Note: the PDK is modified. The flow below ran on ASAP7 with modified .lib files, in which the cells' delays, pin capacitances and power were randomly rescaled. The results are therefore not those of the original ASAP7. The other PDK files (.lef, .gds, wire RC) are unchanged.

`config.mk`:
```
export PLATFORM = asap7
export DESIGN_NAME = tile_match_engine
export DESIGN_NICKNAME = d
export VERILOG_FILES = /design/src/rtl/tile_match_engine.sv
export SDC_FILE = /design/constraint.sdc
export NUM_CORES = 1
export LEC_CHECK = 0
export BUFFER_PORTS_ARGS = -buffer_cell BUFx4_ASAP7_75t_R
export CAP_MARGIN = 20
export CORE_UTILIZATION = 25
export CORNER = TC
export DETAILED_ROUTE_END_ITERATION = 7
export SYNTH_ARGS = -nofsm -noshare
export SYNTH_HDL_FRONTEND = slang
export SYNTH_SLANG_ARGS = --single-unit
export TC_NLDM_LIB_FILES = /design/modified/asap7sc7p5t_AO_RVT_TT_nldm_211120.lib /design/modified/asap7sc7p5t_INVBUF_RVT_TT_nldm_220122.lib /design/modified/asap7sc7p5t_OA_RVT_TT_nldm_211120.lib /design/modified/asap7sc7p5t_SIMPLE_RVT_TT_nldm_211120.lib /design/modified/asap7sc7p5t_SEQ_RVT_TT_nldm_220123.lib
```
`constraint.sdc`:
```
# times in ps, capacitances in fF
create_clock -name CLOCK_50 -period 700 [get_ports CLOCK_50]
set_input_delay 70 -clock CLOCK_50 [delete_from_list [all_inputs] [get_ports CLOCK_50]]
set_output_delay 70 -clock CLOCK_50 [all_outputs]
set_load 0.5 [all_outputs]
```
`src/rtl/tile_match_engine.sv`:
```
// Memory tile-matching game core: holds the board and runs the reveal / compare /
// show / hide sequence for each pair of picks, tracking matches, pairs left and moves.
module tile_match_engine #(
    parameter int NUM_TILES   = 10,
    parameter int SYM_W       = 3,
    parameter int MOVE_W      = 8,
    parameter int SHOW_CYCLES = 50_000_000,
    localparam int IDX_W      = $clog2(NUM_TILES)
) (
    input  logic                 CLOCK_50,
    input  logic                 userquit,
    input  logic                 start,
    input  logic                 select,
    input  logic [IDX_W-1:0]     tile_idx,
    input  logic                 load_we,
    input  logic [IDX_W-1:0]     load_idx,
    input  logic [SYM_W-1:0]     load_sym,
    output logic [NUM_TILES-1:0] revealed,
    output logic [NUM_TILES-1:0] matched,
    output logic [MOVE_W-1:0]    move_count,
    output logic [IDX_W-1:0]     pairs_left,
    output logic                 in_game,
    output logic                 game_over,
    output logic [2:0]           state
);

    localparam int TMR_W = (SHOW_CYCLES > 1) ? $clog2(SHOW_CYCLES) : 1;

    // Handshake: start/select/load_we are single-cycle strobes sampled on the
    // rising edge; there is no ready, a strobe the current state cannot use is dropped.
    typedef enum logic [2:0] {
        IDLE    = 3'd0,
        WAIT1   = 3'd1,
        WAIT2   = 3'd2,
        COMPARE = 3'd3,
        SHOW    = 3'd4,
        DONE    = 3'd5
    } state_t;

    state_t               state_q, state_d;
    logic [SYM_W-1:0]     board [NUM_TILES];
    logic [IDX_W-1:0]     first_q, first_d, second_q, second_d;
    logic [TMR_W-1:0]     timer_q, timer_d;
    logic [NUM_TILES-1:0] revealed_d, matched_d;
    logic [MOVE_W-1:0]    move_d;
    logic [IDX_W-1:0]     pairs_d;

    logic                 idx_ok;
    logic [NUM_TILES-1:0] sel_mask, first_mask, second_mask;
    logic                 sel_valid;
    logic                 load_ok;

    assign idx_ok      = (int'(tile_idx) < NUM_TILES);
    assign sel_mask    = idx_ok ? (NUM_TILES'(1) << tile_idx) : '0;
    assign sel_valid   = select && idx_ok && ((matched & sel_mask) == '0);
    assign first_mask  = NUM_TILES'(1) << first_q;
    assign second_mask = NUM_TILES'(1) << second_q;
    assign load_ok     = load_we && (state_q == IDLE) && (int'(load_idx) < NUM_TILES);

    always_comb begin
        state_d    = state_q;
        first_d    = first_q;
        second_d   = second_q;
        timer_d    = timer_q;
        revealed_d = revealed;
        matched_d  = matched;
        move_d     = move_count;
        pairs_d    = pairs_left;
        case (state_q)
            IDLE, DONE: begin
                if (start) begin
                    state_d    = WAIT1;
                    revealed_d = '0;
                    matched_d  = '0;
                    move_d     = '0;
                    pairs_d    = IDX_W'(NUM_TILES / 2);
                end
            end
            WAIT1: begin
                if (sel_valid) begin
                    revealed_d = revealed | sel_mask;
                    first_d    = tile_idx;
                    state_d    = WAIT2;
                end
            end
            WAIT2: begin
                if (sel_valid && (tile_idx != first_q)) begin
                    revealed_d = revealed | sel_mask;
                    second_d   = tile_idx;
                    if (move_count != '1) move_d = move_count + MOVE_W'(1);
                    state_d    = COMPARE;
                end
            end
            COMPARE: begin
                if (board[first_q] == board[second_q]) begin
                    matched_d  = matched | first_mask | second_mask;
                    revealed_d = revealed & ~(first_mask | second_mask);
                    pairs_d    = pairs_left - IDX_W'(1);
                    state_d    = (pairs_left == IDX_W'(1)) ? DONE : WAIT1;
                end else begin
                    timer_d = TMR_W'(SHOW_CYCLES - 1);
                    state_d = SHOW;
                end
            end
            SHOW: begin
                if (timer_q == '0) begin
                    revealed_d = revealed & ~(first_mask | second_mask);
                    state_d    = WAIT1;
                end else begin
                    timer_d = timer_q - TMR_W'(1);
                end
            end
            default: state_d = IDLE;
        endcase
    end

    always_ff @(posedge CLOCK_50) begin
        if (userquit) begin
            state_q    <= IDLE;
            first_q    <= '0;
            second_q   <= '0;
            timer_q    <= '0;
            revealed   <= '0;
            matched    <= '0;
            move_count <= '0;
            pairs_left <= '0;
            in_game    <= 1'b0;
            game_over  <= 1'b0;
        end else begin
            state_q    <= state_d;
            first_q    <= first_d;
            second_q   <= second_d;
            timer_q    <= timer_d;
            revealed   <= revealed_d;
            matched    <= matched_d;
            move_count <= move_d;
            pairs_left <= pairs_d;
            in_game    <= (state_d == WAIT1) || (state_d == WAIT2) ||
                          (state_d == COMPARE) || (state_d == SHOW);
            game_over  <= (state_d == DONE);
        end
    end

    // Board contents survive reset so a quit game can be restarted on the same layout.
    always_ff @(posedge CLOCK_50) begin
        if (!userquit && load_ok) board[load_idx] <= load_sym;
    end

    assign state = state_q;

endmodule

```
`asap7_excerpts/config.mk`:
```
# Some lines of asap7/config.mk
# A value set with ?= is a default, which the design's own settings replace.
export DONT_USE_CELLS          = *x1p*_ASAP7* *xp*_ASAP7*
export DONT_USE_CELLS          += SDF* ICG*
export PLACE_DENSITY ?= 0.60
export MIN_ROUTING_LAYER       ?= M2
export MIN_CLK_ROUTING_LAYER   ?= M4
export MAX_ROUTING_LAYER       ?= M7
```
`asap7_excerpts/tech.lef`:
```
# Some lines of asap7/lef/asap7_tech_1x_201209.lef
LAYER M1
  TYPE ROUTING ;
  DIRECTION VERTICAL ;
  PITCH 0.036 ;
  WIDTH 0.018 ;
END M1
LAYER M2
  TYPE ROUTING ;
  DIRECTION HORIZONTAL ;
  WIDTH 0.018 ;
  PITCH 0.045 0.036 ;
END M2
LAYER M3
  TYPE ROUTING ;
  DIRECTION VERTICAL ;
  PITCH 0.036 ;
  WIDTH 0.018 ;
END M3
LAYER M4
  TYPE ROUTING ;
  DIRECTION HORIZONTAL ;
  PITCH 0.048 ;
  WIDTH 0.024 ;
END M4
LAYER M5
  TYPE ROUTING ;
  DIRECTION VERTICAL ;
  PITCH 0.048 ;
  WIDTH 0.024 ;
END M5
LAYER M6
  TYPE ROUTING ;
  DIRECTION HORIZONTAL ;
  PITCH 0.064 ;
  WIDTH 0.032 ;
END M6
LAYER M7
  TYPE ROUTING ;
  DIRECTION VERTICAL ;
  PITCH 0.064 ;
  WIDTH 0.032 ;
  TYPE ROUTING ;
  DIRECTION VERTICAL ;
END M7
# Some lines of asap7/lef/asap7sc7p5t_28_R_1x_220121a.lef
SITE asap7sc7p5t
  CLASS CORE ;
  SIZE 0.054 BY 0.270 ;
END asap7sc7p5t
```
`asap7_excerpts/setRC.tcl`:
```
# Some lines of asap7/setRC.tcl
# Resistance in kohm and capacitance in fF, per um of wire. Final timing uses extracted values instead.
set_layer_rc -layer M2 -resistance 4.62311E-02 -capacitance 1.84542E-01
set_layer_rc -layer M3 -resistance 3.63251E-02 -capacitance 1.53955E-01
set_layer_rc -layer M4 -resistance 2.03083E-02 -capacitance 1.89434E-01
set_layer_rc -layer M5 -resistance 1.93005E-02 -capacitance 1.71593E-01
set_layer_rc -layer M6 -resistance 1.18619E-02 -capacitance 1.76146E-01
set_layer_rc -layer M7 -resistance 1.25311E-02 -capacitance 1.47030E-01
set_wire_rc -signal -resistance 3.23151E-02 -capacitance 1.73323E-01
set_wire_rc -clock -resistance 5.13971E-02 -capacitance 1.44549E-01
```
`asap7_excerpts/modified/cells.lib`:
```
/* modified .lib (not the original values) */
/* An excerpt, not the whole library; the values are the modified ones that the flow read. It holds,
   for a selection of cell families, the type with the most instances after synthesis of the first
   run. Some cells of the worst setup path after layout of the first run are included. Some of that
   path's arcs have their delay table, with only the index points near the path's slews and loads.
   Where several tables fit an arc's edges, the slowest sets its delay; tables that set no delay on
   this path are left out. Further tables are examples, with their first few index points only. All
   files have the units and conditions of the first. Other cells, attributes and tables are omitted.
   */
/* /design/modified/asap7sc7p5t_AO_RVT_TT_nldm_211120.lib (modified) */
library (asap7sc7p5t_AO_RVT_TT_nldm_211120) {
  delay_model : table_lookup;
  capacitive_load_unit (1,ff);
  leakage_power_unit : "1pW";
  time_unit : "1ps";
  voltage_unit : "1V";
  nom_voltage : 0.7;
  lu_table_template (delay_template_7x7_x1) {
    variable_1 : input_net_transition;
    variable_2 : total_output_net_capacitance;
  }
  cell (AO21x1_ASAP7_75t_R) {
    area : 0.08748;
    leakage_power () {
      value : 52.1732;
    }
    pin (Y) {
      direction : output;
      function : "(A1 * A2) + (B)";
    }
    pin (A1) {
      direction : input;
      capacitance : 0.428139;
      rise_capacitance : 0.428139;
      fall_capacitance : 0.421559;
    }
    pin (A2) {
      direction : input;
      capacitance : 0.438915;
      rise_capacitance : 0.438915;
      fall_capacitance : 0.4386;
    }
    pin (B) {
      direction : input;
      capacitance : 0.439467;
      rise_capacitance : 0.434673;
      fall_capacitance : 0.439467;
    }
  }
  cell (AOI21x1_ASAP7_75t_R) {
    area : 0.11664;
    pin (Y) {
      direction : output;
      function : "(!A1 * !B) + (!A2 * !B)";
      timing () {
        related_pin : "B";
        timing_sense : negative_unate;
        timing_type : combinational;
        when : "(A1 * !A2)";
        cell_fall (delay_template_7x7_x1) {
          index_1 ("80, 160");
          index_2 ("5.76, 11.52");
          values ( \
            "64.8842, 91.2608", \
            "87.4956, 123.761" \
          );
        }
      }
    }
    pin (A1) {
      direction : input;
      capacitance : 0.85664;
      rise_capacitance : 0.846099;
      fall_capacitance : 0.85664;
    }
    pin (A2) {
      direction : input;
      capacitance : 0.741733;
      rise_capacitance : 0.741733;
      fall_capacitance : 0.741098;
    }
    pin (B) {
      direction : input;
      capacitance : 0.873465;
      rise_capacitance : 0.873465;
      fall_capacitance : 0.871948;
    }
  }
}
/* /design/modified/asap7sc7p5t_INVBUF_RVT_TT_nldm_220122.lib (modified) */
library (asap7sc7p5t_INVBUF_RVT_TT_nldm_211120) {
  lu_table_template (delay_template_7x7_x1) {
    variable_1 : input_net_transition;
    variable_2 : total_output_net_capacitance;
  }
  cell (BUFx2_ASAP7_75t_R) {
    area : 0.0729;
    leakage_power () {
      value : 100.955;
    }
    pin (Y) {
      direction : output;
      function : "A";
    }
    pin (A) {
      direction : input;
      capacitance : 0.390024;
      rise_capacitance : 0.390024;
      fall_capacitance : 0.389988;
    }
  }
  cell (BUFx6f_ASAP7_75t_R) {
    area : 0.1458;
    pin (Y) {
      direction : output;
      function : "A";
      timing () {
        related_pin : "A";
        timing_sense : positive_unate;
        timing_type : combinational;
        cell_rise (delay_template_7x7_x1) {
          index_1 ("20, 40");
          index_2 ("23.04, 46.08");
          values ( \
            "57.9883, 84.0871", \
            "66.683, 92.8378" \
          );
        }
      }
    }
    pin (A) {
      direction : input;
      capacitance : 0.878095;
      rise_capacitance : 0.877234;
      fall_capacitance : 0.878095;
    }
  }
  cell (INVx1_ASAP7_75t_R) {
    area : 0.04374;
    leakage_power () {
      value : 27.1142;
    }
    pin (Y) {
      direction : output;
      function : "!A";
      timing () {
        related_pin : "A";
        timing_sense : negative_unate;
        timing_type : combinational;
        cell_rise (delay_template_7x7_x1) {
          index_1 ("5, 10");
          index_2 ("0.72, 1.44, 2.88");
          values ( \
            "11.1205, 15.8444, 25.0766", \
            "14.006, 18.7016, 27.8738" \
          );
        }
      }
    }
    pin (A) {
      direction : input;
      capacitance : 0.483544;
      rise_capacitance : 0.483544;
      fall_capacitance : 0.483325;
    }
  }
}
/* /design/modified/asap7sc7p5t_OA_RVT_TT_nldm_211120.lib (modified) */
library (asap7sc7p5t_OA_RVT_TT_nldm_211120) {
  lu_table_template (delay_template_7x7_x1) {
    variable_1 : input_net_transition;
    variable_2 : total_output_net_capacitance;
  }
  power_lut_template (power_template_7x7_x1) {
    variable_1 : input_transition_time;
    variable_2 : total_output_net_capacitance;
  }
  cell (OA21x2_ASAP7_75t_R) {
    area : 0.10206;
    leakage_power () {
      value : 101.359;
    }
    pin (Y) {
      direction : output;
      function : "(A1 * B) + (A2 * B)";
      internal_power () {
        related_pin : "B";
        when : "(!A1 * A2)";
        rise_power (power_template_7x7_x1) {
          index_1 ("5, 10");
          index_2 ("1.44, 2.88, 5.76");
          values ( \
            "0.276328, 0.289681, 0.303229", \
            "0.270437, 0.283387, 0.297282" \
          );
        }
      }
    }
    pin (A1) {
      direction : input;
      capacitance : 0.493669;
      rise_capacitance : 0.486959;
      fall_capacitance : 0.493669;
    }
    pin (A2) {
      direction : input;
      capacitance : 0.520553;
      rise_capacitance : 0.519692;
      fall_capacitance : 0.520553;
    }
    pin (B) {
      direction : input;
      capacitance : 0.509662;
      rise_capacitance : 0.509662;
      fall_capacitance : 0.502949;
    }
  }
  cell (OA31x2_ASAP7_75t_R) {
    area : 0.2187;
    pin (Y) {
      direction : output;
      function : "(A1 * B1) + (A2 * B1) + (A3 * B1)";
      timing () {
        related_pin : "A3";
        timing_sense : positive_unate;
        timing_type : combinational;
        cell_fall (delay_template_7x7_x1) {
          index_1 ("20, 40, 80");
          index_2 ("1.44, 2.88, 5.76");
          values ( \
            "30.8255, 34.7454, 41.207", \
            "36.5334, 40.5685, 47.0886", \
            "44.1959, 48.2538, 54.9811" \
          );
        }
      }
    }
    pin (A1) {
      direction : input;
      capacitance : 0.784763;
      rise_capacitance : 0.770351;
      fall_capacitance : 0.784763;
    }
    pin (A2) {
      direction : input;
      capacitance : 0.788822;
      rise_capacitance : 0.775854;
      fall_capacitance : 0.788822;
    }
    pin (A3) {
      direction : input;
      capacitance : 0.94664;
      rise_capacitance : 0.94664;
      fall_capacitance : 0.945331;
    }
    pin (B1) {
      direction : input;
      capacitance : 0.446602;
      rise_capacitance : 0.446602;
      fall_capacitance : 0.439704;
    }
  }
}
/* /design/modified/asap7sc7p5t_SIMPLE_RVT_TT_nldm_211120.lib (modified) */
library (asap7sc7p5t_SIMPLE_RVT_TT_nldm_211120) {
  lu_table_template (delay_template_7x7_x1) {
    variable_1 : input_net_transition;
    variable_2 : total_output_net_capacitance;
  }
  power_lut_template (power_template_7x7_x1) {
    variable_1 : input_transition_time;
    variable_2 : total_output_net_capacitance;
  }
  cell (AND2x2_ASAP7_75t_R) {
    area : 0.08748;
    leakage_power () {
      value : 109.344;
    }
    pin (Y) {
      direction : output;
      function : "(A * B)";
      timing () {
        related_pin : "A";
        timing_sense : positive_unate;
        timing_type : combinational;
        cell_rise (delay_template_7x7_x1) {
          index_1 ("5, 10, 20");
          index_2 ("1.44, 2.88");
          values ( \
            "19.6216, 23.2398", \
            "20.8447, 24.452", \
            "23.1758, 26.7769" \
          );
        }
      }
    }
    pin (A) {
      direction : input;
      capacitance : 0.376994;
      rise_capacitance : 0.376994;
      fall_capacitance : 0.36668;
    }
    pin (B) {
      direction : input;
      capacitance : 0.410531;
      rise_capacitance : 0.410299;
      fall_capacitance : 0.410531;
    }
  }
  cell (MAJx2_ASAP7_75t_R) {
    area : 0.13122;
    leakage_power () {
      value : 104.22;
    }
    pin (Y) {
      direction : output;
      function : "(A * B) + (A * C) + (B * C)";
      timing () {
        related_pin : "A";
        timing_sense : positive_unate;
        timing_type : combinational;
        cell_rise (delay_template_7x7_x1) {
          index_1 ("5, 10");
          index_2 ("1.44, 2.88, 5.76");
          values ( \
            "29.0026, 34.1491, 42.8873", \
            "30.9769, 36.1131, 44.8509" \
          );
        }
      }
    }
    pin (A) {
      direction : input;
      capacitance : 0.472118;
      rise_capacitance : 0.471831;
      fall_capacitance : 0.472118;
    }
    pin (B) {
      direction : input;
      capacitance : 0.890891;
      rise_capacitance : 0.883828;
      fall_capacitance : 0.890891;
    }
    pin (C) {
      direction : input;
      capacitance : 0.757618;
      rise_capacitance : 0.757618;
      fall_capacitance : 0.756961;
    }
  }
  cell (NAND2x1_ASAP7_75t_R) {
    area : 0.08748;
    leakage_power () {
      value : 39.2313;
    }
    pin (Y) {
      direction : output;
      function : "(!A) + (!B)";
      timing () {
        related_pin : "A";
        timing_sense : negative_unate;
        timing_type : combinational;
        cell_rise (delay_template_7x7_x1) {
          index_1 ("5, 10");
          index_2 ("0.72, 1.44");
          values ( \
            "15.0468, 19.3449", \
            "17.5341, 21.9733" \
          );
        }
      }
      internal_power () {
        related_pin : "B";
        rise_power (power_template_7x7_x1) {
          index_1 ("5, 10");
          index_2 ("0.72, 1.44");
          values ( \
            "0.279209, 0.290316", \
            "0.268224, 0.276926" \
          );
        }
      }
    }
    pin (A) {
      direction : input;
      capacitance : 0.970379;
      rise_capacitance : 0.970379;
      fall_capacitance : 0.934892;
    }
    pin (B) {
      direction : input;
      capacitance : 0.970524;
      rise_capacitance : 0.969066;
      fall_capacitance : 0.970524;
    }
  }
  cell (NOR2x1_ASAP7_75t_R) {
    area : 0.08748;
    leakage_power () {
      value : 43.4933;
    }
    pin (Y) {
      direction : output;
      function : "(!A * !B)";
      timing () {
        related_pin : "B";
        timing_sense : negative_unate;
        timing_type : combinational;
        cell_fall (delay_template_7x7_x1) {
          index_1 ("40, 80, 160");
          index_2 ("0.72, 1.44");
          values ( \
            "25.0564, 32.102", \
            "33.109, 42.5752", \
            "44.2393, 57.1563" \
          );
        }
      }
    }
    pin (A) {
      direction : input;
      capacitance : 1.11151;
      rise_capacitance : 1.06975;
      fall_capacitance : 1.11151;
    }
    pin (B) {
      direction : input;
      capacitance : 1.12907;
      rise_capacitance : 1.12907;
      fall_capacitance : 1.12633;
    }
  }
  cell (OR3x1_ASAP7_75t_R) {
    area : 0.08748;
    leakage_power () {
      value : 64.2112;
    }
    pin (Y) {
      direction : output;
      function : "(A) + (B) + (C)";
      timing () {
        related_pin : "A";
        timing_sense : positive_unate;
        timing_type : combinational;
        cell_rise (delay_template_7x7_x1) {
          index_1 ("5, 10");
          index_2 ("0.72, 1.44, 2.88");
          values ( \
            "14.9013, 18.3288, 24.8424", \
            "16.778, 20.1991, 26.723" \
          );
        }
      }
    }
    pin (A) {
      direction : input;
      capacitance : 0.473207;
      rise_capacitance : 0.473207;
      fall_capacitance : 0.47153;
    }
    pin (B) {
      direction : input;
      capacitance : 0.44245;
      rise_capacitance : 0.433394;
      fall_capacitance : 0.44245;
    }
    pin (C) {
      direction : input;
      capacitance : 0.442678;
      rise_capacitance : 0.432778;
      fall_capacitance : 0.442678;
    }
  }
  cell (XNOR2x2_ASAP7_75t_R) {
    area : 0.16038;
    leakage_power () {
      value : 182.133;
    }
    pin (Y) {
      direction : output;
      function : "(A * B) + (!A * !B)";
    }
    pin (A) {
      direction : input;
      capacitance : 1.07965;
      rise_capacitance : 1.07492;
      fall_capacitance : 1.07965;
    }
    pin (B) {
      direction : input;
      capacitance : 1.04379;
      rise_capacitance : 1.04379;
      fall_capacitance : 0.927705;
    }
  }
  cell (XOR2x2_ASAP7_75t_R) {
    area : 0.16038;
    pin (Y) {
      direction : output;
      function : "(A * !B) + (!A * B)";
      timing () {
        related_pin : "A";
        timing_sense : negative_unate;
        timing_type : combinational;
        when : "B";
        cell_rise (delay_template_7x7_x1) {
          index_1 ("5, 10, 20");
          index_2 ("1.44, 2.88");
          values ( \
            "52.4312, 58.6443", \
            "55.0909, 61.2929", \
            "60.3982, 66.534" \
          );
        }
      }
    }
    pin (A) {
      direction : input;
      capacitance : 1.02213;
      rise_capacitance : 0.931453;
      fall_capacitance : 1.02213;
    }
    pin (B) {
      direction : input;
      capacitance : 1.07895;
      rise_capacitance : 1.07895;
      fall_capacitance : 1.07041;
    }
  }
}
/* /design/modified/asap7sc7p5t_SEQ_RVT_TT_nldm_220123.lib (modified) */
library (asap7sc7p5t_SEQ_RVT_TT_nldm_220123) {
  lu_table_template (delay_template_7x7) {
    variable_1 : input_net_transition;
    variable_2 : total_output_net_capacitance;
  }
  power_lut_template (passive_power_template_7x1) {
    variable_1 : input_transition_time;
  }
  cell (DFFHQNx1_ASAP7_75t_R) {
    area : 0.2916;
    leakage_power () {
      value : 142.437;
    }
    pin (QN) {
      direction : output;
      function : "IQN";
      timing () {
        related_pin : "CLK";
        timing_sense : non_unate;
        timing_type : rising_edge;
        cell_rise (delay_template_7x7) {
          index_1 ("40, 80, 160");
          index_2 ("0.72, 1.44, 2.88");
          values ( \
            "67.0064, 72.7183, 82.0115", \
            "75.7194, 81.4091, 90.708", \
            "87.5543, 93.2497, 102.551" \
          );
        }
      }
    }
    pin (CLK) {
      direction : input;
      capacitance : 0.427262;
      rise_capacitance : 0.42702;
      fall_capacitance : 0.427262;
      internal_power () {
        when : "(!D * !QN)";
        fall_power (passive_power_template_7x1) {
          index_1 ("5, 10, 20");
          values ( \
            "0.855017, 0.849903, 0.841114" \
          );
        }
      }
    }
    pin (D) {
      direction : input;
      capacitance : 0.50294;
      rise_capacitance : 0.50294;
      fall_capacitance : 0.500135;
    }
    ff (IQN,IQNN) {
      clocked_on : "CLK";
      next_state : "!D";
    }
  }
}
```
Results with the modified .lib:
# Cells and area after synthesis of the first run, for the excerpt's cell types
[synth_cell_usage]
columns = ["cell", "count", "area_um2"]
rows = [
  ["DFFHQNx1", 109, 31.784],
  ["INVx1", 82, 3.587],
  ["NAND2x1", 66, 5.774],
  ["BUFx2", 52, 3.791],
  ["OA21x2", 49, 5.001],
  ["NOR2x1", 49, 4.287],
  ["AO21x1", 44, 3.849],
  ["AND2x2", 37, 3.237],
  ["OR3x1", 25, 2.187],
  ["XNOR2x2", 18, 2.887],
  ["AOI21x1", 12, 1.400],
  ["XOR2x2", 6, 0.962],
  ["BUFx6f", 5, 0.729],
  ["OA31x2", 4, 0.875],
  ["MAJx2", 1, 0.131],
  ["types not in the excerpt (25)", 178, 21.506],
  ["total", 737, 91.985],
]

# Slew, load and delay along the final worst setup path of the first run
# Extracted parasitics: loads include the wires, and delays are computed at the effective capacitance, not at the whole load.
[layout_path_start]
kind = "register to register"
launch_clock_arrival_ps = 118.5
[layout_path_arcs]
columns = ["cell", "pins", "edges", "input_wire_delay_ps", "in_slew_ps", "load_fF", "arc_delay_ps"]
rows = [
  ["DFFHQNx1", "CLK to QN", "rise to rise", 0.0, 51.7, 0.89, 70.9],
  ["BUFx6f", "A to Y", "rise to rise", 0.0, 22.4, 23.18, 57.4],
  ["NOR2x1", "B to Y", "rise to fall", 2.9, 69.4, 0.50, 28.2],
  ["AO21x1", "B to Y", "fall to fall", 0.0, 29.2, 0.44, 38.6],
  ["AO21x1", "A1 to Y", "fall to fall", 0.0, 14.1, 1.39, 38.4],
  ["OA31x2", "A3 to Y", "fall to fall", 0.2, 21.9, 1.22, 30.7],
  ["XOR2x2", "A to Y", "fall to rise", 0.1, 13.8, 1.04, 55.4],
  ["OA31x2", "A1 to Y", "rise to rise", 0.1, 17.6, 25.60, 85.8],
  ["AOI21x1", "B to Y", "rise to fall", 12.3, 146.6, 6.01, 84.8],
  ["OA211x2", "C to Y", "fall to fall", 0.4, 99.8, 0.83, 75.3],
  ["AOI211x1", "B to Y", "fall to rise", 0.1, 17.1, 0.54, 22.6],
]
[layout_capture]
arrival_ps = 722.9
t_required_ps = 800.1
setup_slack_ps = 77.2

Results with the modified .lib:
==> summary by stage, run 1 <==
Timing
The max-slew violation total from the final report is 0. The count of final hold-check violations came to 0. The post-route fraction of the period consumed by the critical path is 0.890. Setup repair after global routing left no endpoint under its margin. For the final routed database, the setup TNS stands at 0 ps.

The actual transition at the worst max-transition pin is 147 ps. Derived from the worst setup path, the maximum achievable clock frequency is 1610 MHz. The clock tree skew after final layout is between 10 and 15 ps. The worst path setup slack after routing is 77.2 ps. The clock period could shrink to 623 ps.

Headroom to the max-slew limit came out at 0.542. The count of final setup violators is 0.

Floorplanning
The horizontal die dimension is 21.2 um. The initial utilization of the core area, before any placement, comes to 0.255. The die outline area is 449 um^2.

The site row count is 70. The vertical die dimension is 21.2 um. For this design the top-level I/O count stands at 53. The core region is between 300 and 400 um^2.

Worst setup path
By startpoint and endpoint, the worst setup path is classified as flop to flop. The worst setup path is launched from a flop. The maximum fanout along the worst path is 39. The data arrival at the endpoint of the critical path is 723 ps.

The biggest cell delay along the critical path is between 80 and 90 ps. The number of buffer and inverter instances along the worst setup path is 1. Among cell families on the critical path, the largest total delay comes from compound AO/OA/AOI/OAI gates. The critical path's slowest cell is OA31x2.

The number of cells traversed by the worst register-to-register path is 10. The type of destination of the critical path is a flop. The required time at the endpoint of the critical path is 800 ps. The cell count along the critical path is 10.

The critical path goes through BUFx6f, NOR2x1, AO21x1, AO21x1, OA31x2, XOR2x2, OA31x2, AOI21x1, OA211x2, AOI211x1.

Logic synthesis
By count the netlist is led by 109 x DFFHQNx1, 82 x INVx1, 66 x NAND2x1. The proportion of register bits with asynchronous set or reset after synthesis is 0. Averaged over all synthesized cells, the footprint is 0.125 um^2. After synthesis, the cell types taking the most area are DFFHQNx1 35%, NAND2x1 6.3%, OA211x2 5.8%, OA21x2 5.4%, NOR2x1 4.7%. Counting every net in the synthesized netlist gives 753. The share of synthesized area in the top cell type comes to 0.346. The synthesized design contains 109 register bits. For this run, the number of Yosys warnings is 1. The largest area contributor in the synthesized netlist is DFFHQNx1.

The number of distinct library cells after synthesis is 40. Among all cell types in the netlist, the one instantiated most often is DFFHQNx1. Among all flip-flop cells after synthesis, the most frequent one is DFFHQNx1. The post-synthesis sequential area ratio is 0.346.

The cell area after technology mapping is 92.0 um^2. The synthesized instance count is 737.

Final layout
Summing all multi-input logic gate instances after layout gives just over 50 um^2. Once layout is complete, the utilization of the core stands at 0.273. The antenna diode count is 0. The number of nets in the layout is 753.

The sequential cells in the finished layout cover a total of roughly 32 um^2. The post-synthesis to final-layout area growth is 7.20%. The share of layout cells above drive strength 1 is 0.352. The filler cell count in the final layout is 1578. The cell area after layout is 98.6 um^2.

Drt
The number of nets with antenna violations after detailed routing is 0. For this block, the via count after detailed routing is 6133. After detailed routing, the total wire length is 1870 um. After detailed routing, the average wire length per cell comes to roughly 2.1 um.

The via density per instance is 6.95. The DRC violation count after routing is 0. The length of the first detailed-routing pass in iterations is 3. The first-iteration detailed-routing DRC count is 202.

Hold path
Along the worst hold path, the cell count comes to 3. In this run the worst hold path is classified as input port to flop.

Placement
Detailed placement ended at an HPWL of 1400 um. The instance area after placement is around 96 um^2. At the end of routability-driven placement, the weighted congestion stood at 0.551. Port buffering added 52 buffers. The worst setup timing slack at the placement stage is slightly above 90 ps.

Clock tree
The clock passes through at most 2 buffers. The CTS tree is built. The count of clock tree sinks is 109. The clock transition at the registers of the reported paths is about 60 ps.

Clock tree synthesis inserted a total of 9 buffers. The H-tree was split into 3 levels. The clock insertion delay at the later pin of the skew report is about 120 ps.

The buffer type at the clock tree root is BUFx4.

Power and ir drop
The maximum ir drop on the vdd rail is 1540 uV. Summed over all cells, the static leakage comes to 0.0576 uW. Dividing total power by cell area gives a power density of 5750 nW/um^2.

Run status
The flow ran to the end, and the final reports show no timing, DRC or antenna violations.

GRT
The wire length of the first global-routing pass is about 2900 um. The largest net degree at the start of global routing is 40. Across every metal layer, demand over resource in global routing totals 0.0506. The via count of the first global-routing pass is between 5000 and 6000. Global routing finished with a remaining overflow of 0.

Job
Max-cap violations in this run came to 0.
path summary, 6_finish.rpt:
kind / startpoint / to / slack (ps)
setup / recovery: flop / pairs_left[3] / 77
hold reg to reg: revealed[5] / revealed[5] / 66
hold / removal: tile_idx[0] / revealed[8] / 14
setup reg to reg: flop / pairs_left[3] / 77
power breakdown:
| part | total (uW) | switching, uW | internal [uW] |
|---|---|---|---|
| Combinational | 132 | 43.5 | 88.1 |
| Sequential | 330 | 16.8 | 313 |
| Clock | 105 | 64.8 | 40.7 |
| Total | 567 | 125 | 442 |
worst reg2reg max path, stage delays in order (launching register included):
cell and delay (ps):
DFFHQNx1 71, BUFx6f 57, NOR2x1 31, AO21x1 39
AO21x1 38, OA31x2 31, XOR2x2 55, OA31x2 86
AOI21x1 97, OA211x2 76, AOI211x1 23
area by class of cell:
class,instances,area share
Sequential cell,109,0.322
Timing Repair Buffer,59,0.0620
Clock inverter,7,0.0164
Tap cell,140,0.0414
Clock buffer,9,0.00932
Multi-Input combinational cell,474,0.511
Inverter,84,0.0377
kinds of logic (layout without fill, tap and decap cells):
group | after synthesis | after routing | synth area share
buffers and inverters | 154 | 159 | 0.107
DFF | 109 | 109 | 0.346
adders and majority gates | 1 | 1 | 0.00143
and+or+nand+nor | 245 | 245 | 0.242
xor gates and xnor gates | 24 | 24 | 0.0418
AOI/OAI and AO/OA | 204 | 204 | 0.263
timing repair:
action,CTS,global route
setup endpoints to repair,0,0
hold buffers,3,0
setup buffers,0,0
hold endpoints to repair,11,0
gates resized for setup,0,0
sequential cells by signal, summed over array words and instances, names as in the netlist, named ones only:
name,cells
move_count,8
pairs_left,4
board,30
game_over,1
timer_q,26
in_game,1
first_q,4
revealed,10
second_q,4
matched,10
state,3
metrics by stage:
| step | std cells | total power (uW) | hold slack (ps) |
|---|---|---|---|
| after floorplan | 737 | 462 | 62.9 |
| after CTS | 882 | 570 | 7.62 |
| after detailed placement | 863 | 474 | 68.3 |
| after global placement | 863 | 474 | 67.7 |
| final | 882 | 567 | 13.9 |
| after global routing | 882 | 583 | 5.08 |
metal layers:
metal / vias up / wire length [um] / global-route usage
M1: 2505 / - / -
M2: 3339 / 833 / 0.124
M3: 239 / 875 / 0.0960
M4: 48 / 117 / 0.0139
M5: 2 / 40 / 0.0133
M6: 0 / 0 / 0
M7: - / 0 / 0
cells in the final DEF (no fill, tap or decap), types with 6 or more instances in the layout:
cell | Yosys | final
AO32x1 | 11 | 11
OAI21x1 | 6 | 6
OR3x1 | 25 | 25
XNOR2x2 | 18 | 18
AOI21x1 | 12 | 12
DFFHQNx1 | 109 | 109
XOR2x2 | 6 | 6
BUFx4 | 0 | 61
AND2x2 | 37 | 37
OR4x1 | 8 | 8
OA211x2 | 46 | 46
OA21x2 | 49 | 49
AOI221x1 | 8 | 8
INVx1 | 82 | 81
OR2x2 | 12 | 12
NAND2x1 | 66 | 66
NOR2x1 | 49 | 49
AND4x1 | 14 | 14
AND3x1 | 21 | 21
AOI211x1 | 7 | 7
AO21x1 | 44 | 44
No activity file was read; power rests on OpenSTA's default activity.
==> run 2, diff against run 1 <==
Settings changed: SLEW_MARGIN set to 25.
Clock period 700 ps to 740 ps, I/O delays scaled along.
Results with the modified .lib:
==> run 2 against run 1 <==
  * Final cell count unchanged
  * Global-route usage about the same
  * Non-clock buffer count unchanged
  * Fmax down 2.7%
==> summary by stage, run 2 (synthesis gave the netlist of run 1 again) <==
Run status
The flow ran to the end, and the final reports show no timing, DRC or antenna violations.

Drt
The length of the first detailed-routing pass in iterations was 5 (+2). The via density per instance is 7.17 (+3.1%). The number of nets with antenna violations after detailed routing is 0 (unchanged). The routed wirelength normalized by instance count is 2.14 um (+1.0%).

The first-iteration detailed-routing DRC count is 167 (-17%). The DRC violation count after routing was 0 (unchanged). The wire length after detailed routing is 1890 um (+1.0%).

The total via count in the routed design is 6322 (+3.1%).

Timing
The post-route fraction of the period consumed by the critical path is 0.865 (-0.0243). Setup repair after global routing left no endpoint under its margin. The setup TNS came to 0 ps (unchanged). The shortest clock period the worst path allows after layout is 640 ps (+17.6 ps). The timing-limited maximum frequency is 1560 MHz (-2.7%).

The tightest slew margin relative to the limit was 0.530 (-0.0119). The final hold slack is 9.68 ps (-4.24 ps). The max-slew violation total from the final report is 0 (unchanged). The clock tree skew after final layout is 9.19 ps (-1.77 ps). The actual transition at the worst max-transition pin came to 150 ps (+3.79 ps). The count of final hold-check violations is 0 (unchanged). The count of final setup violators is 0 (unchanged).

Final layout
The antenna diode count was 0 (unchanged). In the layout the commonest cells are 109 x DFFHQNx1, 81 x INVx1, 66 x NAND2x1. The flip-flop count of the largest register, all copies and words added is 30 (unchanged). The share of layout cells above drive strength 1 was 0.352 (unchanged). The library cell used most frequently in the layout, excluding fill and tap cells, is DFFHQNx1. Compared with the post-synthesis result, the final layout area differs by 6.99%. The largest registers in the layout are board x30, timer_q x26. The number of nets in the layout is 753 (unchanged). The filler cell count in the final layout came to 1586 (+0.51%). The register with the highest flop count is board.

GRT
The wire length of the first global-routing pass came to 2930 um (+0.14%). The most used routing layer in global routing is M2. The M2 track utilization from global routing is 0.124 (+0.000658). The via count of the first global-routing pass is 5625 (+1.7%).

The M3 demand-to-capacity share in global routing is 0.0968 (+0.000794). The fraction of M4 tracks used by global routing is 0.0127 (-0.00120). The largest net degree at the start of global routing is 40 (unchanged). The remaining global-route overflow is 0 (unchanged). The overall track demand over capacity in global routing is 0.0507 (about the same).

Clock tree
The cell sitting at the root of the clock tree is a BUFx4. The post-CTS setup-driven buffer insertion count is 0 (unchanged). The maximum level of the CTS H-tree came to 3 (unchanged). The count of clock tree sinks is 109 (unchanged). The number of instances resized during post-cts repair came to 0 (unchanged). The total of hold buffers inserted after clock tree synthesis was 0 (-3). The TritonCTS buffer count is 9 (unchanged).

The CTS tree is built. The clock insertion delay at the later pin of the skew report came to 120 ps (-4 ps). The clock transition at the registers of the reported paths is 51 ps (-8 ps). The maximum count of clock buffers along a single path came to 2 (unchanged).

Hold path
The type of the worst min-delay path is input port to flop.

Floorplanning
The core outline area is 361 um^2 (unchanged). The vertical die dimension is 21.2 um (unchanged). The I/O pin count is 53 (unchanged). The starting utilization of the core area is 0.255 (unchanged). The die outline area came to 449 um^2 (unchanged). The site row count is 70 (unchanged). The horizontal die dimension is 21.2 um (unchanged).

Worst setup path
The setup slack of the most critical reg-to-reg path is 100 ps (+22 ps). The required time at the endpoint of the critical path came to 854 ps (+54 ps). The number of cells traversed by the worst register-to-register path is 11 (+1). The type of destination of the critical path is a flop. The data arrival at the endpoint of the critical path is 754 ps (+32 ps).

The maximum fanout along the worst path was 36 (-7.7%). The category of the critical setup timing path is flop to flop. The capturing point of the worst reg2reg path is pairs_left[3]. The most critical setup path has its endpoint at pairs_left[3]. The critical path startpoint category is a flop.

Job
The count of maximum capacitance violations is 0 (unchanged).

Power and ir drop
The leakage power is 0.0583 uW (+1.3%). The maximum ir drop on the vdd rail came to 1320 uV (-15%). The cell area power density is 5540 nW/um^2 (-3.6%).

Placement
The number of buffers inserted by port buffering is 52 (unchanged). The detailed placement HPWL is 1420 um (+1.7%). The last weighted congestion value of the routability-driven placer came to 0.585 (+6.1%).
## run 2: changes by cell type in the layout (fill, tap and decap cells not counted)
cell          before  now
BUFx16f            0    2
BUFx2              3    2
BUFx3              0    2
BUFx6f             4    5
CKINVDCx5p33       1    0
CKINVDCx6p67       0    1
CKINVDCx8          3    0
INVx3              0    1
INVx5              1    0
INVx6              2    1
## run 2: layout make-up
cell class,instances,area [um^2],area share
Multi-Input combinational cell,474,50.4,0.512
Sequential cell,109,31.8,0.323
Timing Repair Buffer,59,6.18,0.0628
Tap cell,140,4.08,0.0415
Inverter,84,3.72,0.0378
Clock buffer,13,1.74,0.0176
Clock inverter,3,0.539,0.00548
## run 2: through the flow
step | worst slack [ps] | instance area [um^2] | instances | total power, uW | utilization
floorplan | 211 | 92.0 | 737 | 437 | -
global placement | 127 | 96.0 | 864 | 449 | 0.266
detailed placement | 122 | 96.0 | 864 | 449 | 0.266
CTS | 112 | 98.3 | 880 | 547 | 0.272
global route | 70.0 | 98.4 | 882 | 559 | 0.272
finish | 99.7 | 98.4 | 882 | 545 | 0.272
## run 2: worst max-delay path, stage by stage (launching register included)
cell	delay (ps)
DFFHQNx1	112
BUFx6f	73
NAND2x1	18
OA211x2	44
OR3x1	35
AO31x2	35
XOR2x2	55
OA31x2	37
BUFx6f	56
NOR2x1	72
NAND2x1	44
AOI211x1	39
## run 2: how the worst min path moves through the flow
stage	endpoint	depth (start not counted)	start	slack, ps
5_1_grt	board[1][1]	2	load_sym[1]	0.04
3_5_place_dp	revealed[5]	1	revealed[5]	66
3_3_place_gp	revealed[5]	1	revealed[5]	66
2_1_floorplan	revealed[5]	1	revealed[5]	63
6_report	board[1][1]	2	load_sym[1]	10
4_1_cts	board[1][2]	2	load_sym[2]	4
## run 2: report_power, final
part	internal (uW)	total (uW)	switching [uW]
clock	52.5	108	55.8
combinational	83.3	125	41.6
sequential	296	312	16.5
## run 2: metal layers
layer | routed length (um) | vias to the layer above
M1 | - | 2505
M2 | 830 | 3491
M3 | 896 | 281
M4 | 120 | 45
M5 | 38 | 0
M6 | 0 | 0
M7 | 0 | -
==> run 3, diff against run 2 <==
Settings changed: CTS_BUF_LIST set to BUFx16f_ASAP7_75t_R.
Results with the modified .lib:
==> run 3 against run 2 <==
  * Fmax grew 2.0%
  * Clock-buffer cell count fell by 2
  * Design area is 1.8% higher
  * Combinational power barely moved
  * Global-route usage about the same
  * Critical path depth is the same
  * Via count fell by 0.65%
  * Power rose by 13%
  * Final cell count decreased by 0.23%
  * First-iteration DRC count up 4.2%
  * Critical path type unchanged
  * Critical endpoint unchanged
  * Largest cell class unchanged
  * Largest power group unchanged
==> summary by stage, run 3 (synthesis gave the netlist of run 1 again) <==
Drt
The first-iteration detailed-routing DRC count was 174 (+4.2%). The total via count in the routed design is 6281 (-0.65%). The number of nets with antenna violations after detailed routing is 0 (unchanged). The M2 wire length is 831 um (+0.12%). The routed wirelength normalized by instance count is 2.15 um (+0.44%).

The DRC violation count after routing was 0 (unchanged). The via density per instance is 7.14 (-0.42%). The routed length on M3 is 896 um (unchanged). The M4 layer wire length in the routed design was 119 um (-0.83%).

The length of the first detailed-routing pass in iterations was 6 (+1). The wire length after detailed routing is 1890 um (+0.21%).

Job
The count of maximum capacitance violations came to 0 (unchanged).

Final layout
Relative to the synthesized area, the layout overhead comes to 8.88%. The flip-flop count of the largest register, all copies and words added came to 30 (unchanged). The share of layout cells above drive strength 1 came to 0.347 (-0.00445).

The filler cell count in the final layout is 1573 (-0.82%). The antenna diode count was 0 (unchanged). The number of nets in the layout is 751 (-0.27%). The leading cell type in the layout, fill and taps excluded is DFFHQNx1. The cell area after layout came to 100 um^2 (+1.8%). Leaving out fill and tap cells, the most frequent cells in the layout are 109 x DFFHQNx1, 83 x INVx1, 66 x NAND2x1.

Counting flops per register, the top entry is board. The largest registers in the layout are board x30, timer_q x26.

GRT
The largest net degree at the start of global routing was 40 (unchanged). The via count of the first global-routing pass was 5637 (+0.21%). The overall track demand over capacity in global routing came to 0.0507 (about the same). The wire length of the first global-routing pass is 2940 um (+0.14%).

The remaining global-route overflow came to 0 (unchanged).

Clock tree
The number of instances resized during post-cts repair is 0 (unchanged). The tree is rooted in a BUFx16f. The clock insertion delay at the later pin of the skew report is 83 ps (-37 ps). The TritonCTS buffer count came to 9 (unchanged). TritonCTS built the clock tree. The clock transition at the registers of the reported paths was 21 ps (-30 ps). The maximum count of clock buffers along a single path is 2 (unchanged). The post-CTS setup-driven buffer insertion count is 0 (unchanged). The total of hold buffers inserted after clock tree synthesis was 0 (unchanged).

The maximum level of the CTS H-tree was 3 (unchanged). The count of clock tree sinks is 109 (unchanged).

Placement
The last weighted congestion value of the routability-driven placer came to 0.585 (unchanged). The instance area after placement is 96.0 um^2 (unchanged). The detailed placement HPWL is 1420 um (unchanged). The worst setup timing slack at the placement stage came to 122 ps (unchanged). The number of buffers inserted by port buffering is 52 (unchanged).

Power and ir drop
The portion of total power attributed to sequential cells is 0.509 (-0.063). The maximum ir drop on the vdd rail is 1710 uV (+30%). The combinational cell fraction of total power is 0.203 (-0.026). The switching share of power is 0.196 (-0.0125). The power spent charging and discharging nets is 121 uW (+6.1%). The cell area power density is 6150 nW/um^2 (+11%). The internal power summed over all cells came to 495 uW (+15%). The final total power is 616 uW (+13%).

The fraction of power consumed by the clock network came to 0.288 (+0.090). The leakage power is 0.0607 uW (+4.1%).

Worst setup path
The worst setup path is captured at a flop. The maximum fanout along the worst path was 36 (unchanged). The number of cells traversed by the worst register-to-register path is 11 (unchanged). The data arrival at the endpoint of the critical path is 698 ps (-57 ps). The setup slack of the most critical reg-to-reg path is 112 ps (+13 ps).

The critical path is of the flop to flop type. The capturing point of the worst reg2reg path is pairs_left[3]. The required time at the endpoint of the critical path is 810 ps (-44 ps). The critical path startpoint category is a flop.

Timing
The setup TNS was 0 ps (unchanged). The worst path setup slack after routing is 112 ps (+12.6 ps). The timing-limited maximum frequency is 1590 MHz (+2.0%).

The post-route fraction of the period consumed by the critical path is 0.848 (-0.0171). The count of final hold-check violations was 0 (unchanged). The clock tree skew after final layout is 6.74 ps (-2.45 ps). The shortest clock period the worst path allows after layout is 628 ps (-12.6 ps). The count of final setup violators is 0 (unchanged). The tightest slew margin relative to the limit was 0.522 (-0.00803). The max-slew violation total from the final report is 0 (unchanged).

The actual transition at the worst max-transition pin is 153 ps (+2.57 ps). Setup repair after global routing left no endpoint under its margin.

Hold path
The worst hold path terminates at board[1][2]. The min-delay analysis places its worst path in the category input port to flop. The startpoint of the tightest hold check path is load_sym[2].

The number of instances on the worst hold path is 2 (unchanged).

Run status
The flow ran to the end, and the final reports show no timing, DRC or antenna violations.

Floorplanning
The vertical die dimension was 21.2 um (unchanged). The starting utilization of the core area is 0.255 (unchanged). The core outline area is 361 um^2 (unchanged). The site row count was 70 (unchanged).

The I/O pin count is 53 (unchanged). The horizontal die dimension is 21.2 um (unchanged). The die outline area is 449 um^2 (unchanged).
## run 3: power groups by stage
stage | Clock, uW | Sequential, uW | Combinational, uW
2_1_floorplan | 0 | 320 | 117
5_1_grt | 185 | 315 | 129
3_3_place_gp | 0 | 325 | 124
4_1_cts | 180 | 314 | 125
3_5_place_dp | 0 | 324 | 124
6_report | 178 | 313 | 125
## run 3: worst max path at each step
stage / start / end / slack, ps / depth (start not counted)
after floorplan: flop / timer_q[8] / 211 / 12
after global placement: flop / pairs_left[3] / 127 / 11
after detailed placement: flop / pairs_left[3] / 122 / 11
after CTS: flop / pairs_left[3] / 111 / 11
after global routing: flop / pairs_left[3] / 78 / 11
final: flop / pairs_left[3] / 112 / 11
## run 3: per-stage QoR
stage                     cells   util  hold WS [ps]
after floorplan             737      -          62.9
after global placement      864  0.266          65.6
after detailed placement    864  0.266          65.7
after CTS                   880  0.277          51.1
after global routing        880  0.277          52.2
final                       880  0.277          54.3
## run 3: per-layer routing
layer  share of wire  global-route usage
M5             0.023              0.0145
M3              0.47              0.0967
M4             0.063              0.0115
M2              0.44               0.124
M7                 0                   0
M6                 0                   0
## run 3: cell type report
cell class,count,area [um^2],share of cell area
clock inverter,5,0.627,0.00626
tap,140,4.08,0.0408
sequential,109,31.8,0.317
clock buffer,11,3.53,0.0352
inverter,84,3.72,0.0371
timing repair buffer,57,6.04,0.0603
multi-input combinational,474,50.4,0.503
## run 3: critical path, stage by stage (launching register included)
cell	delay, ps
DFFHQNx1	104
BUFx6f	73
NAND2x1	18
OA211x2	44
OR3x1	35
AO31x2	35
XOR2x2	55
OA31x2	37
BUFx6f	57
NOR2x1	68
NAND2x1	43
AOI211x1	38
